`src/rtl/serial_sum_splitter_if.sv`:
```
// Valid/ready bundle for the serial sum splitter: job in (sum, known addend), result out.
// The master modport is the job producer and result consumer; the slave is the splitter.
interface serial_sum_splitter_if #(
   parameter int WIDTH = 8
);
   logic             in_valid;
   logic             in_ready;
   logic [WIDTH:0]   sum_in;
   logic [WIDTH-1:0] opb_in;
   logic             out_valid;
   logic             out_ready;
   logic [WIDTH-1:0] diff_out;
   logic             err_out;

   modport master (
      output in_valid, sum_in, opb_in, out_ready,
      input  in_ready, out_valid, diff_out, err_out
   );

   modport slave (
      input  in_valid, sum_in, opb_in, out_ready,
      output in_ready, out_valid, diff_out, err_out
   );
endinterface

```
`src/rtl/serial_sum_splitter.sv`:
```
// Recovers addend a = p - b from a (WIDTH+1)-bit sum p and addend b by bit-serial
// subtraction, LSB first, one bit per clock, with a single borrow flop.
module serial_sum_splitter #(
   parameter int WIDTH = 8
) (
   input  logic                clk,
   input  logic                rst_n,
   serial_sum_splitter_if.slave bus
);
   localparam int CW = $clog2(WIDTH + 1);

   localparam logic [1:0] ST_IDLE  = 2'b00;
   localparam logic [1:0] ST_SHIFT = 2'b01;
   localparam logic [1:0] ST_DONE  = 2'b10;

   logic [1:0]       state_q, state_d;
   logic [WIDTH:0]   s_q, s_d;
   logic [WIDTH:0]   b_q, b_d;
   logic [WIDTH:0]   r_q, r_d;
   logic             borrow_q, borrow_d;
   logic [CW-1:0]    cnt_q, cnt_d;
   logic [WIDTH-1:0] diff_q, diff_d;
   logic             err_q, err_d;

   logic             dbit_s;
   logic             borrow_nxt_s;
   logic [WIDTH:0]   r_shift_s;

   // One full-subtractor step on the current LSBs of the sum and addend shifters.
   always_comb begin
      dbit_s       = s_q[0] ^ b_q[0] ^ borrow_q;
      borrow_nxt_s = (~s_q[0] & b_q[0]) | (~s_q[0] & borrow_q) | (b_q[0] & borrow_q);
      r_shift_s    = {dbit_s, r_q[WIDTH:1]};
   end

   // FSM next state and datapath next values.
   always_comb begin
      state_d  = state_q;
      s_d      = s_q;
      b_d      = b_q;
      r_d      = r_q;
      borrow_d = borrow_q;
      cnt_d    = cnt_q;
      diff_d   = diff_q;
      err_d    = err_q;
      case (state_q)
         ST_IDLE: begin
            if (bus.in_valid) begin
               s_d      = bus.sum_in;
               b_d      = {1'b0, bus.opb_in};
               borrow_d = 1'b0;
               cnt_d    = {CW{1'b0}};
               state_d  = ST_SHIFT;
            end else begin
               state_d = ST_IDLE;
            end
         end
         ST_SHIFT: begin
            s_d      = {1'b0, s_q[WIDTH:1]};
            b_d      = {1'b0, b_q[WIDTH:1]};
            r_d      = r_shift_s;
            borrow_d = borrow_nxt_s;
            cnt_d    = cnt_q + CW'(1);
            if (cnt_q == CW'(WIDTH)) begin
               // A final borrow means p < b; a set MSB means p - b does not fit in WIDTH bits.
               diff_d  = r_shift_s[WIDTH-1:0];
               err_d   = borrow_nxt_s | r_shift_s[WIDTH];
               state_d = ST_DONE;
            end else begin
               state_d = ST_SHIFT;
            end
         end
         ST_DONE: begin
            if (bus.out_ready) begin
               state_d = ST_IDLE;
            end else begin
               state_d = ST_DONE;
            end
         end
         default: begin
            state_d = ST_IDLE;
         end
      endcase
   end

   // State, shifters, borrow, counter and result registers.
   always_ff @(posedge clk or negedge rst_n) begin
      if (!rst_n) begin
         state_q  <= ST_IDLE;
         s_q      <= {(WIDTH+1){1'b0}};
         b_q      <= {(WIDTH+1){1'b0}};
         r_q      <= {(WIDTH+1){1'b0}};
         borrow_q <= 1'b0;
         cnt_q    <= {CW{1'b0}};
         diff_q   <= {WIDTH{1'b0}};
         err_q    <= 1'b0;
      end else begin
         state_q  <= state_d;
         s_q      <= s_d;
         b_q      <= b_d;
         r_q      <= r_d;
         borrow_q <= borrow_d;
         cnt_q    <= cnt_d;
         diff_q   <= diff_d;
         err_q    <= err_d;
      end
   end

   assign bus.in_ready  = (state_q == ST_IDLE);
   assign bus.out_valid = (state_q == ST_DONE);
   assign bus.diff_out  = diff_q;
   assign bus.err_out   = err_q;
endmodule

```
`src/flat_wrapper.sv`:
```
// flat-port wrapper written by rule: the top's interface ports become plain ports
module serial_sum_splitter_flat 
#(
   parameter int WIDTH = 8
)
  (clk, rst_n, bus_in_valid, bus_sum_in, bus_opb_in, bus_out_ready, bus_in_ready, bus_out_valid, bus_diff_out, bus_err_out);
  serial_sum_splitter_if #(.WIDTH(WIDTH)) bus_i ();
  input  logic clk;
  input  logic rst_n;
  input wire logic [$bits(bus_i.in_valid)-1:0] bus_in_valid;
  input wire logic [$bits(bus_i.sum_in)-1:0] bus_sum_in;
  input wire logic [$bits(bus_i.opb_in)-1:0] bus_opb_in;
  input wire logic [$bits(bus_i.out_ready)-1:0] bus_out_ready;
  output wire logic [$bits(bus_i.in_ready)-1:0] bus_in_ready;
  output wire logic [$bits(bus_i.out_valid)-1:0] bus_out_valid;
  output wire logic [$bits(bus_i.diff_out)-1:0] bus_diff_out;
  output wire logic [$bits(bus_i.err_out)-1:0] bus_err_out;
  assign bus_i.in_valid = bus_in_valid;
  assign bus_i.sum_in = bus_sum_in;
  assign bus_i.opb_in = bus_opb_in;
  assign bus_i.out_ready = bus_out_ready;
  assign bus_in_ready = bus_i.in_ready;
  assign bus_out_valid = bus_i.out_valid;
  assign bus_diff_out = bus_i.diff_out;
  assign bus_err_out = bus_i.err_out;
  serial_sum_splitter #(.WIDTH(WIDTH)) u_core (.clk(clk), .rst_n(rst_n), .bus(bus_i));
endmodule
```
`config.mk`:
```
export PLATFORM = ihp-sg13g2
export DESIGN_NAME = serial_sum_splitter_flat
export DESIGN_NICKNAME = d
export VERILOG_FILES = /design/src/rtl/serial_sum_splitter_if.sv /design/src/rtl/serial_sum_splitter.sv /design/src/flat_wrapper.sv
export SDC_FILE = /design/constraint.sdc
export NUM_CORES = 1
export LEC_CHECK = 0
export BUFFER_PORTS_ARGS = -buffer_cell sg13g2_buf_2
export CAP_MARGIN = 10
export CORE_MARGIN = 22
export CORE_UTILIZATION = 45
export DETAILED_ROUTE_END_ITERATION = 10
export GPL_ROUTABILITY_DRIVEN = 1
export PLACE_DENSITY_LB_ADDON = 0.2
export SLEW_MARGIN = 10
export SYNTH_ARGS = -nofsm -noshare
export SYNTH_HDL_FRONTEND = slang
export SYNTH_SLANG_ARGS = --single-unit
```
`constraint.sdc`:
```
create_clock -name clk -period 0.87 [get_ports clk]
set_clock_uncertainty 0.05 [all_clocks]
set_input_delay 0.087 -clock clk [delete_from_list [all_inputs] [get_ports clk]]
set_output_delay 0.087 -clock clk [all_outputs]
set_load 0.005 [all_outputs]
```
==> impl_results.md, run 1 <==
* Psw at 0.00157 W
* Most common cell in the synthesized netlist: dfrbpq_1
* RSZ-0062 raised after global routing: true
* Skew-Pair Late Insertion Delay at 0.23 ns
* Hold WC Path Type: input port to flop
* Clock Tree Root: buf_4
* #FFs+latches synth at 41
* DRC violations left at 0
* Syn Area/Cell at 20.1 um^2
* Post-synth top area share at 0.618
* Metal3 Resource Use GR at 0.0802
* Sw frac at 0.235
* All-Layer GR Usage at 0.0532
* Grt peak-use layer: Metal2
* Mapped cell area at 0.00325 mm^2
* Failing checks: setup timing
* Hold Crit Depth at 3
* Post-synth top cells: 41 x dfrbpq_1, 23 x nand2_1, 21 x o21ai_1, 19 x a22oi_1, 17 x mux2_1
* First-pass GRT wire length at 9460 um
* Htree depth at 3
* Critical R2R Capture: u_core.bus.diff_out[0]
* Clk slew on worst S/H paths at 0.04 ns
* Congestion Overflow GR at 0
* Largest cells by area after synthesis: dfrbpq_1 62%, mux2_1 9.5%, a22oi_1 6.3%, o21ai_1 5.9%, nand2_1 5.1%
* # Taps at 0
* Yosys cell types at 21
* Via count at 1396
* Pins Over Slew Limit at 0
* Worst R2R Path Depth at 5
* Post-route ant nets at 0
* Die X at 129 um
* Critical path type: flop to flop
* Worst Tran Pin Value at 0.184 ns
* Main combinational cell family by area after synthesis: compound AO/OA/AOI/OAI gates
* Reg2Reg Launch Point: u_core.cnt_q[3]
* Logic pwr share at 0.275
* Max-slew headroom at 0.927
* Core ar. at 0.00703 mm^2
* Worst Hold End: u_core.s_q[2]
* Port bufs at 31
* Max-fanout violation count at 0
* Multiplexer area fraction after synthesis at 0.0949
* Final worst slack at -0.0709 ns
* Final min period at 0.941 ns
* Seq/Total Area, Yosys at 0.618
* Yosys warns at 1
* Initial Utilization at 0.463
* Nature of the critical path endpoint: flop
* Synthesized-area fraction occupied by xor and xnor cells at 0.00893
* Num CTS Buffers at 9
* Internal cell power at 0.00512 W
* Vias per cell at 5.87
* Vias in the first global route at 1500
* Static Leak at 205 nW
* # diodes at 0
* Outcome: finished, violations left
* Final setup fails at 20
* Dominant cell type by area after synthesis: dfrbpq_1
* Chip Height at 129 um
* PwrDens at 1600 mW/mm^2
* GR Util Metal4 at 0
* Final setup TNS at -0.714 ns
* Final Cycle Share at 1.08
* Max clock buf depth at 2
* Iter 0 DRT Violations at 71
* Area Growth Syn to Fin at 28.8%
* Row count at 22
* Fraction of the mapped netlist area in simple logic gates at 0.103
* CTS sink cnt at 41
* Final hold vios at 0
* Routed wire length at 5900 um
* Nets at 254
* WL per Instance at 24.8 um
* Crit start category: flop
* GR Metal2 Demand/Resource at 0.140
* Post-Synthesis Cells at 162
* Layout Utilization at 0.596
* CP required at 0.93 ns
* Initial antenna violation count at 0
* Maximum clock rate at 1060 MHz
* CTS tree: built
* Pre-antenna DRT Iters at 4
* Worst IR Drop VDD at 10.8 mV
* Share of cells above drive strength 1 at 0.366
* Max Cap Viol at 0
* Ys flop type: dfrbpq_1
* Mapped Nets at 183
* Pin count of the biggest net entering global routing at 9
* Complex-gate fraction of the synthesized area at 0.134
* Die Area at 0.0166 mm^2
* Hold Crit Start: bus_sum_in[2]
* Internal reg-to-reg setup slack at -0.07 ns
* RD Place Congestion at 0.539
* # IOs at 32
* HPWL after detailed placement at 4340 um
* Crit-path max FO at 8
* Register share of total power at 0.598
* Worst EP arrival at 1.00 ns
* Clock power share at 0.127
[how the worst max path moves through the flow]
stage	from	endpoint	slack, ns	depth (start not counted)
after floorplan	u_core.cnt_q[3]	u_core.bus.diff_out[0]	0.006	5
after global placement	u_core.cnt_q[3]	u_core.bus.diff_out[7]	-0.08	5
after detailed placement	u_core.cnt_q[3]	u_core.bus.diff_out[6]	-0.12	5
after CTS	u_core.cnt_q[3]	u_core.bus.diff_out[0]	-0.06	5
after global routing	u_core.cnt_q[3]	u_core.bus.diff_out[0]	-0.19	5
final	u_core.cnt_q[3]	u_core.bus.diff_out[0]	-0.07	5
[stage by stage]
step           hold WS [ns]  cells  cell area [um^2]  total power (W)  setup slack [ns]
2_1_floorplan         0.134    162              3260          0.00496           0.00566
3_3_place_gp          0.216    213              3750          0.00556           -0.0820
3_5_place_dp          0.219    213              3750          0.00564            -0.119
4_1_cts             0.00155    234              4040          0.00658           -0.0638
5_1_grt            0.000992    238              4190          0.00703            -0.191
6_report             0.0146    238              4190          0.00669           -0.0709
[logic make-up after synthesis]
family,Yosys count
xor gates and xnor gates,2
DFF,41
muxes,17
buffers and inverters,17
AOI/OAI and AO/OA,44
and+or+nand+nor,41
[power by group through the flow]
stage	combinational (W)	clock, W	sequential (W)
3_3_place_gp	0.00158	0	0.00398
3_5_place_dp	0.00163	0	0.00400
5_1_grt	0.00203	0.000942	0.00406
2_1_floorplan	0.00102	0	0.00394
6_report	0.00184	0.000849	0.00400
4_1_cts	0.00172	0.000872	0.00398
[cell type report]
class,instances,area [um^2]
Fill cell,376,2840
Sequential cell,41,2020
Multi-Input combinational cell,104,1170
Timing Repair Buffer,70,784
Clock buffer,9,131
Inverter,7,45.4
Clock inverter,7,38.1
[critical path, cell delays in order (launching register included)]
cell and delay [ns]:
dfrbpq_2 0.19, inv_2 0.03, nor4_2 0.14, nand3_1 0.13, buf_4 0.14, mux2_1 0.14
[layer usage]
metal   wire length [um]  vias to the layer above  part of all wire
Metal1                 -                      752                 -
Metal2              3310                      624              0.56
Metal3              2490                       18              0.42
Metal4                92                        2             0.016
Metal5                 3                        -           0.00051
[layout by cell type (no fill, tap or decap), types with 4 or more instances in the layout]
cell type	n
a22oi_1	19
dfrbpq_1	37
o21ai_1	21
buf_4	15
buf_2	37
nor2_1	4
buf_1	16
nand2b_1	4
dfrbpq_2	4
nand2_2	16
nand3_1	4
buf_8	9
inv_1	12
mux2_1	17
nand2_1	7
[flip-flops by register name (all words and copies together) (netlist names)]
register	flops
u_core.bus.diff_out	8
u_core.r_q	8
u_core.borrow_q	1
u_core.b_q	8
u_core.cnt_q	4
u_core.s_q	9
u_core.state_q	2
u_core.bus.err_out	1
[what timing repair did]
| action | in CTS | in global routing |
|---|---|---|
| endpoints found under the setup margin | 27 | 33 |
| hold endpoints to repair | 1 | 0 |
| gates resized for setup | 17 | 24 |
| hold buffers | 2 | 0 |
| setup buffers | 3 | 5 |
| pin swaps | 2 | 20 |
Power figures use the tool's default switching activity.
==> run 2, diff against run 1 <==
--- a/config.mk
+++ b/config.mk
@@ -7,6 +7,7 @@
 export LEC_CHECK = 0
 export BUFFER_PORTS_ARGS = -buffer_cell sg13g2_buf_2
 export CAP_MARGIN = 10
+export CORE_ASPECT_RATIO = 0.8
 export CORE_MARGIN = 22
 export CORE_UTILIZATION = 45
 export DETAILED_ROUTE_END_ITERATION = 10
==> run 2 against run 1 <==
The flow still finishes with violations (setup timing). Setup slack worse by 0.014 ns. Clock power shrank 1%. Die area grew 0.28%. Core utilization grew 0.75 points. Sequential power about the same. Flip-flop and latch count stayed put. Critical path type unchanged.
==> impl_results.md, run 2 (same netlist as run 1, synthesis figures left out) <==
* Worst slack, placed at -0.0476 ns (+0.0712 ns)
* Final hold vios at 0 (unchanged)
* Clock Tree Root: buf_4
* Final setup TNS at -1.35 ns (-0.637 ns)
* Metal3 wire len at 2610 um (+5.1%)
* Num CTS Buffers at 9 (unchanged)
* Final instance area at 0.00410 mm^2 (-2.1%)
* Vias per cell at 6.05 (+3.2%)
* Iter 0 DRT Violations at 52 (-27%)
* Worst IR Drop VDD at 5.29 mV (-51%)
* Nets at 254 (unchanged)
* Hold WC Path Type: input port to flop
* DRC violations left at 0 (unchanged)
* CP Cell Sequence: inv_2 -> nor4_2 -> nand3_1 -> buf_4 -> mux2_1
* WL per Instance at 25.6 um (+3.4%)
* Clk slew on worst S/H paths at 0.04 ns (about the same)
* Initial Utilization at 0.479 (+0.0160)
* Crit start category: flop
* Final min period at 0.954 ns (+0.0135 ns)
* DRT Metal2 WL at 3350 um (+1.0%)
* DP Area at 0.00368 mm^2 (-2.0%)
* Row count at 19 (-14%)
* RSZ-0062 raised after global routing: true
* Critical path type: flop to flop
* Crit-path max FO at 6 (-2)
* Failing checks: setup timing
* Pre-antenna DRT Iters at 4 (unchanged)
* Max-slew headroom at 0.906 (-0.0205)
* # IOs at 32 (unchanged)
* Worst EP arrival at 1.01 ns (about the same)
* Pin count of the biggest net entering global routing at 9 (unchanged)
* Final setup fails at 32 (+60%)
* HPWL after detailed placement at 4450 um (+2.6%)
* Pins Over Slew Limit at 0 (unchanged)
* Port bufs at 31 (unchanged)
* Core ar. at 0.00679 mm^2 (-3.3%)
* Die X at 139 um (+7.8%)
* Commonest cells after routing, fill and taps aside: 41 x buf_2, 38 x dfrbpq_1, 21 x o21ai_1
* Max Cap Viol at 0 (unchanged)
* Max incr delay on CP at 0.19 ns (about the same)
* Vias in the first global route at 1477 (-1.5%)
* Slowest-stage cell, CP: dfrbpq_2
* Htree depth at 3 (unchanged)
* PwrDens at 1610 mW/mm^2 (+1.0%)
* RD Place Congestion at 0.508 (-5.7%)
* Via count at 1440 (+3.2%)
* Final Cycle Share at 1.10 (+0.0155)
* Routed wire length at 6090 um (+3.4%)
* Static Leak at 195 nW (-4.9%)
* Layout Utilization at 0.604 (+0.00745)
* Most common cell after layout, fill and taps aside: buf_2
* Worst Tran Pin Value at 0.235 ns (+0.0515 ns)
* First-pass GRT wire length at 9520 um (+0.61%)
* All-Layer GR Usage at 0.0532 (+0.0000565)
* CP required at 0.93 ns (about the same)
* # diodes at 0 (unchanged)
* Congestion Overflow GR at 0 (unchanged)
* Final worst slack at -0.0844 ns (-0.0135 ns)
* Initial antenna violation count at 0 (unchanged)
* Nature of the critical path endpoint: flop
* # Taps at 0 (unchanged)
* Skew-Pair Late Insertion Delay at 0.23 ns (about the same)
* Die Area at 0.0167 mm^2 (+0.28%)
* Outcome: finished, violations left
* CTS tree: built
* Max clock buf depth at 2 (unchanged)
* Max reg flops at 9 (unchanged)
* Chip Height at 120 um (-7.0%)
* Share of cells above drive strength 1 at 0.366 (unchanged)
* Area Growth Syn to Fin at 26.1%
* Post-route ant nets at 0 (unchanged)
* Max-fanout violation count at 0 (unchanged)
* CTS sink cnt at 41 (unchanged)
* Maximum clock rate at 1050 MHz (-1.4%)
* Biggest register: u_core.s_q
* Wire length on Metal4 at 133 um (+45%)
[run 2: worst paths after layout]
kind,start,endpoint,slack (ns),cells after the start
worst max-delay path,u_core.cnt_q[3],u_core.bus.diff_out[6],-0.08,5
worst min-delay path,bus_sum_in[1],u_core.s_q[1],0.02,3
worst max register to register,u_core.cnt_q[3],u_core.bus.diff_out[6],-0.08,5
worst min register to register,u_core.s_q[1],u_core.s_q[1],0.25,2
max in group asynchronous,rst_n,u_core.r_q[5],0.32,3
min in group asynchronous,rst_n,u_core.b_q[7],0.05,1
[run 2: layer usage]
layer   global-route usage  vias to the layer above  part of all wire
Metal1                   -                      749                 -
Metal2               0.137                      667              0.55
Metal3              0.0831                       24              0.43
Metal4                   0                        0             0.022
Metal5                   0                        -                 0
[run 2: through the flow]
stage	hold slack, ns	cells	power [W]
2_1_floorplan	0.134	162	0.00496
3_3_place_gp	0.223	210	0.00549
3_5_place_dp	0.231	211	0.00558
4_1_cts	0.00240	234	0.00651
5_1_grt	0.000376	238	0.00693
6_report	0.0186	238	0.00661
[run 2: area by class of cell]
class	count	area, um^2
Clock buffer	9	131
Clock inverter	7	38.1
Fill cell	347	2690
Inverter	7	41.7
Multi-Input combinational cell	104	1190
Sequential cell	41	2010
Timing Repair Buffer	70	686
[run 2: critical path: cells and delay by family (launching register included)]
family / cells / cell delay [ns]
flops: 1 / 0.19
simple gates: 2 / 0.29
buf+inv: 2 / 0.16
mux: 1 / 0.14
[run 2: repair_timing]
item                                    4_1_cts  5_1_grt
hold buffers                                  0        3
endpoints found under the hold margin         0        3
setup buffers                                 7        3
endpoints found under the setup margin       34       35
resized for setup                            13       26
pin swaps                                     2       18
[run 2: report_power, final]
group / total, W / switching (W) / internal (W)
Sequential: 0.00402 / 0.000355 / 0.00366
Clock: 0.000837 / 0.000433 / 0.000404
Combinational: 0.00176 / 0.000800 / 0.000958
==> run 3, diff against run 2 <==
--- a/config.mk
+++ b/config.mk
@@ -9,7 +9,7 @@
 export CAP_MARGIN = 10
 export CORE_ASPECT_RATIO = 0.8
 export CORE_MARGIN = 22
-export CORE_UTILIZATION = 45
+export CORE_UTILIZATION = 35
 export DETAILED_ROUTE_END_ITERATION = 10
 export GPL_ROUTABILITY_DRIVEN = 1
 export PLACE_DENSITY_LB_ADDON = 0.2
==> run 3 against run 2 <==
Fmax is essentially flat. Setup slack lost 0.00086 ns. Critical endpoint is now u_core.bus.diff_out[2]. Sequential power is essentially flat. The run still ends with setup timing unresolved. Non-clock buffer count grew 6. First-iteration DRC count grew 1.9%. Die area grew 18%. Combinational power grew 15%. Global-route usage shrank 0.99 points. Flip-flop and latch count is the same.
==> impl_results.md, run 3 (same netlist as run 1, synthesis figures left out) <==
* Crit start category: flop
* Final hold vios at 0 (unchanged)
* Placed Cells at 212 (+0.47%)
* Initial antenna violation count at 0 (unchanged)
* Area occupied by multi-input gates at 0.00118 mm^2 (-0.61%)
* Skew-Pair Late Insertion Delay at 0.23 ns (about the same)
* All-Layer GR Usage at 0.0434 (-0.00986)
* Fillers at 521 (+50%)
* Clk slew on worst S/H paths at 0.04 ns (about the same)
* Worst IR Drop VDD at 12.2 mV (+130%)
* Max-slew headroom at 0.902 (-0.00452)
* Layout Utilization at 0.484 (-0.120)
* Critical path type: flop to flop
* Clock Tree Root: buf_4
* Setup crit start: u_core.cnt_q[3]
* DRC violations left at 0 (unchanged)
* Vias per cell at 5.77 (-4.6%)
* Biggest register: u_core.s_q
* Nature of the critical path endpoint: flop
* Crit-path max FO at 8 (+2)
* Worst Tran Pin Value at 0.246 ns (+0.0113 ns)
* Max clock buf depth at 2 (unchanged)
* Failing checks: setup timing
* Final min period at 0.955 ns (+0.000860 ns)
* Maximum clock rate at 1050 MHz (about the same)
* Max-fanout violation count at 0 (unchanged)
* Final instance area at 0.00433 mm^2 (+5.5%)
* Congestion Overflow GR at 0 (unchanged)
* Max reg flops at 9 (unchanged)
* Worst Setup EP: u_core.bus.diff_out[2]
* Routed wire length at 6150 um (+0.97%)
* Final setup fails at 23 (-28%)
* Area Growth Syn to Fin at 33.0%
* Final Cycle Share at 1.10 (about the same)
* PwrDens at 1580 mW/mm^2 (-1.8%)
* Final worst slack at -0.0853 ns (-0.000860 ns)
* CTS sink cnt at 41 (unchanged)
* Internal reg-to-reg setup slack at -0.09 ns (about the same)
* Outcome: finished, violations left
* DP Area at 0.00368 mm^2 (+0.15%)
* First-pass GRT wire length at 9600 um (+0.83%)
* Critical R2R Capture: u_core.bus.diff_out[2]
* Post-route ant nets at 0 (unchanged)
* Via count at 1408 (-2.2%)
* Worst R2R Path Depth at 5 (unchanged)
* Htree depth at 3 (unchanged)
* Nets at 260 (+2.4%)
* Pins Over Slew Limit at 0 (unchanged)
* Vias in the first global route at 1477 (unchanged)
* Pin count of the biggest net entering global routing at 9 (unchanged)
* Port bufs at 31 (unchanged)
* Reg2Reg Launch Point: u_core.cnt_q[3]
* CP required at 0.93 ns (about the same)
* Worst EP arrival at 1.01 ns (about the same)
* Core ar. at 0.00894 mm^2 (+32%)
* Static Leak at 318 nW (+63%)
* Min Hold Slack at 0.0190 ns (+0.000380 ns)
* # diodes at 0 (unchanged)
* Die X at 152 um (+9.2%)
* Pre-antenna DRT Iters at 4 (unchanged)
* Max Cap Viol at 0 (unchanged)
* WL per Instance at 25.2 um (-1.5%)
* Non-Filler Instances at 244 (+2.5%)
* Chip Height at 130 um (+8.5%)
* Hold WC Path Type: input port to flop
* # IOs at 32 (unchanged)
* Num CTS Buffers at 9 (unchanged)
* RD Place Congestion at 0.480 (-5.6%)
* Share of cells above drive strength 1 at 0.361 (-0.00489)
* Row count at 22 (+3)
* # Taps at 0 (unchanged)
* RSZ-0062 raised after global routing: true
* Initial Utilization at 0.364 (-0.115)
* HPWL after detailed placement at 4460 um (+0.15%)
* Commonest cells after routing, fill and taps aside: 37 x buf_2, 37 x dfrbpq_1, 21 x o21ai_1
* CTS tree: built
* Reg area at 0.00202 mm^2 (about the same)
* Die Area at 0.0198 mm^2 (+18%)
* Iter 0 DRT Violations at 53 (+1.9%)
* Worst slack, placed at -0.0728 ns (-0.0252 ns)
-- run 3: worst max-delay path, stage by stage (launching register included) --
cell and delay (ns):
dfrbpq_2 0.19, inv_2 0.03, nor4_2 0.16, nand3_1 0.13, buf_4 0.14, mux2_1 0.14
-- run 3: metrics by stage --
step | setup TNS [ns] | total power (W)
2_1_floorplan | 0 | 0.00496
3_3_place_gp | -0.550 | 0.00549
3_5_place_dp | -1.00 | 0.00557
4_1_cts | -0.743 | 0.00648
5_1_grt | -1.99 | 0.00722
6_report | -0.852 | 0.00685
-- run 3: what timing repair did --
item | in CTS | in global routing
gates resized for setup | 9 | 39
pin swaps | 1 | 12
endpoints found under the hold margin | 1 | 3
hold buffers | 2 | 3
setup buffers | 3 | 8
endpoints found under the setup margin | 30 | 35
-- run 3: layout make-up --
type | instances | area share
timing repair buffer | 76 | 0.212
clock buffer | 9 | 0.0302
inverter | 7 | 0.00965
clock inverter | 7 | 0.00881
sequential | 41 | 0.466
multi-input combinational | 104 | 0.273
-- run 3: worst min-delay path by stage --
stage / end / from / slack [ns] / depth (start not counted)
after floorplan: u_core.b_q[0] / rst_n / 0.13 / 0
after global placement: u_core.s_q[8] / bus_sum_in[8] / 0.21 / 3
after detailed placement: u_core.s_q[8] / bus_sum_in[8] / 0.22 / 3
after CTS: u_core.s_q[4] / bus_sum_in[4] / 0.002 / 3
after global routing: u_core.b_q[3] / bus_opb_in[3] / 0.002 / 3
final: u_core.s_q[5] / bus_sum_in[5] / 0.02 / 3
-- run 3: metal layers --
layer,wire length (um),up-vias,track usage
Metal4,128,0,0
Metal5,0,-,0
Metal3,2400,21,0.0638
Metal2,3620,625,0.116
Metal1,-,762,-
-- run 3: report_power, final --
part | switching, W | internal [W] | total [W]
sequential | 0.000331 | 0.00366 | 0.00399
clock | 0.000437 | 0.000404 | 0.000841
combinational | 0.000830 | 0.00119 | 0.00202
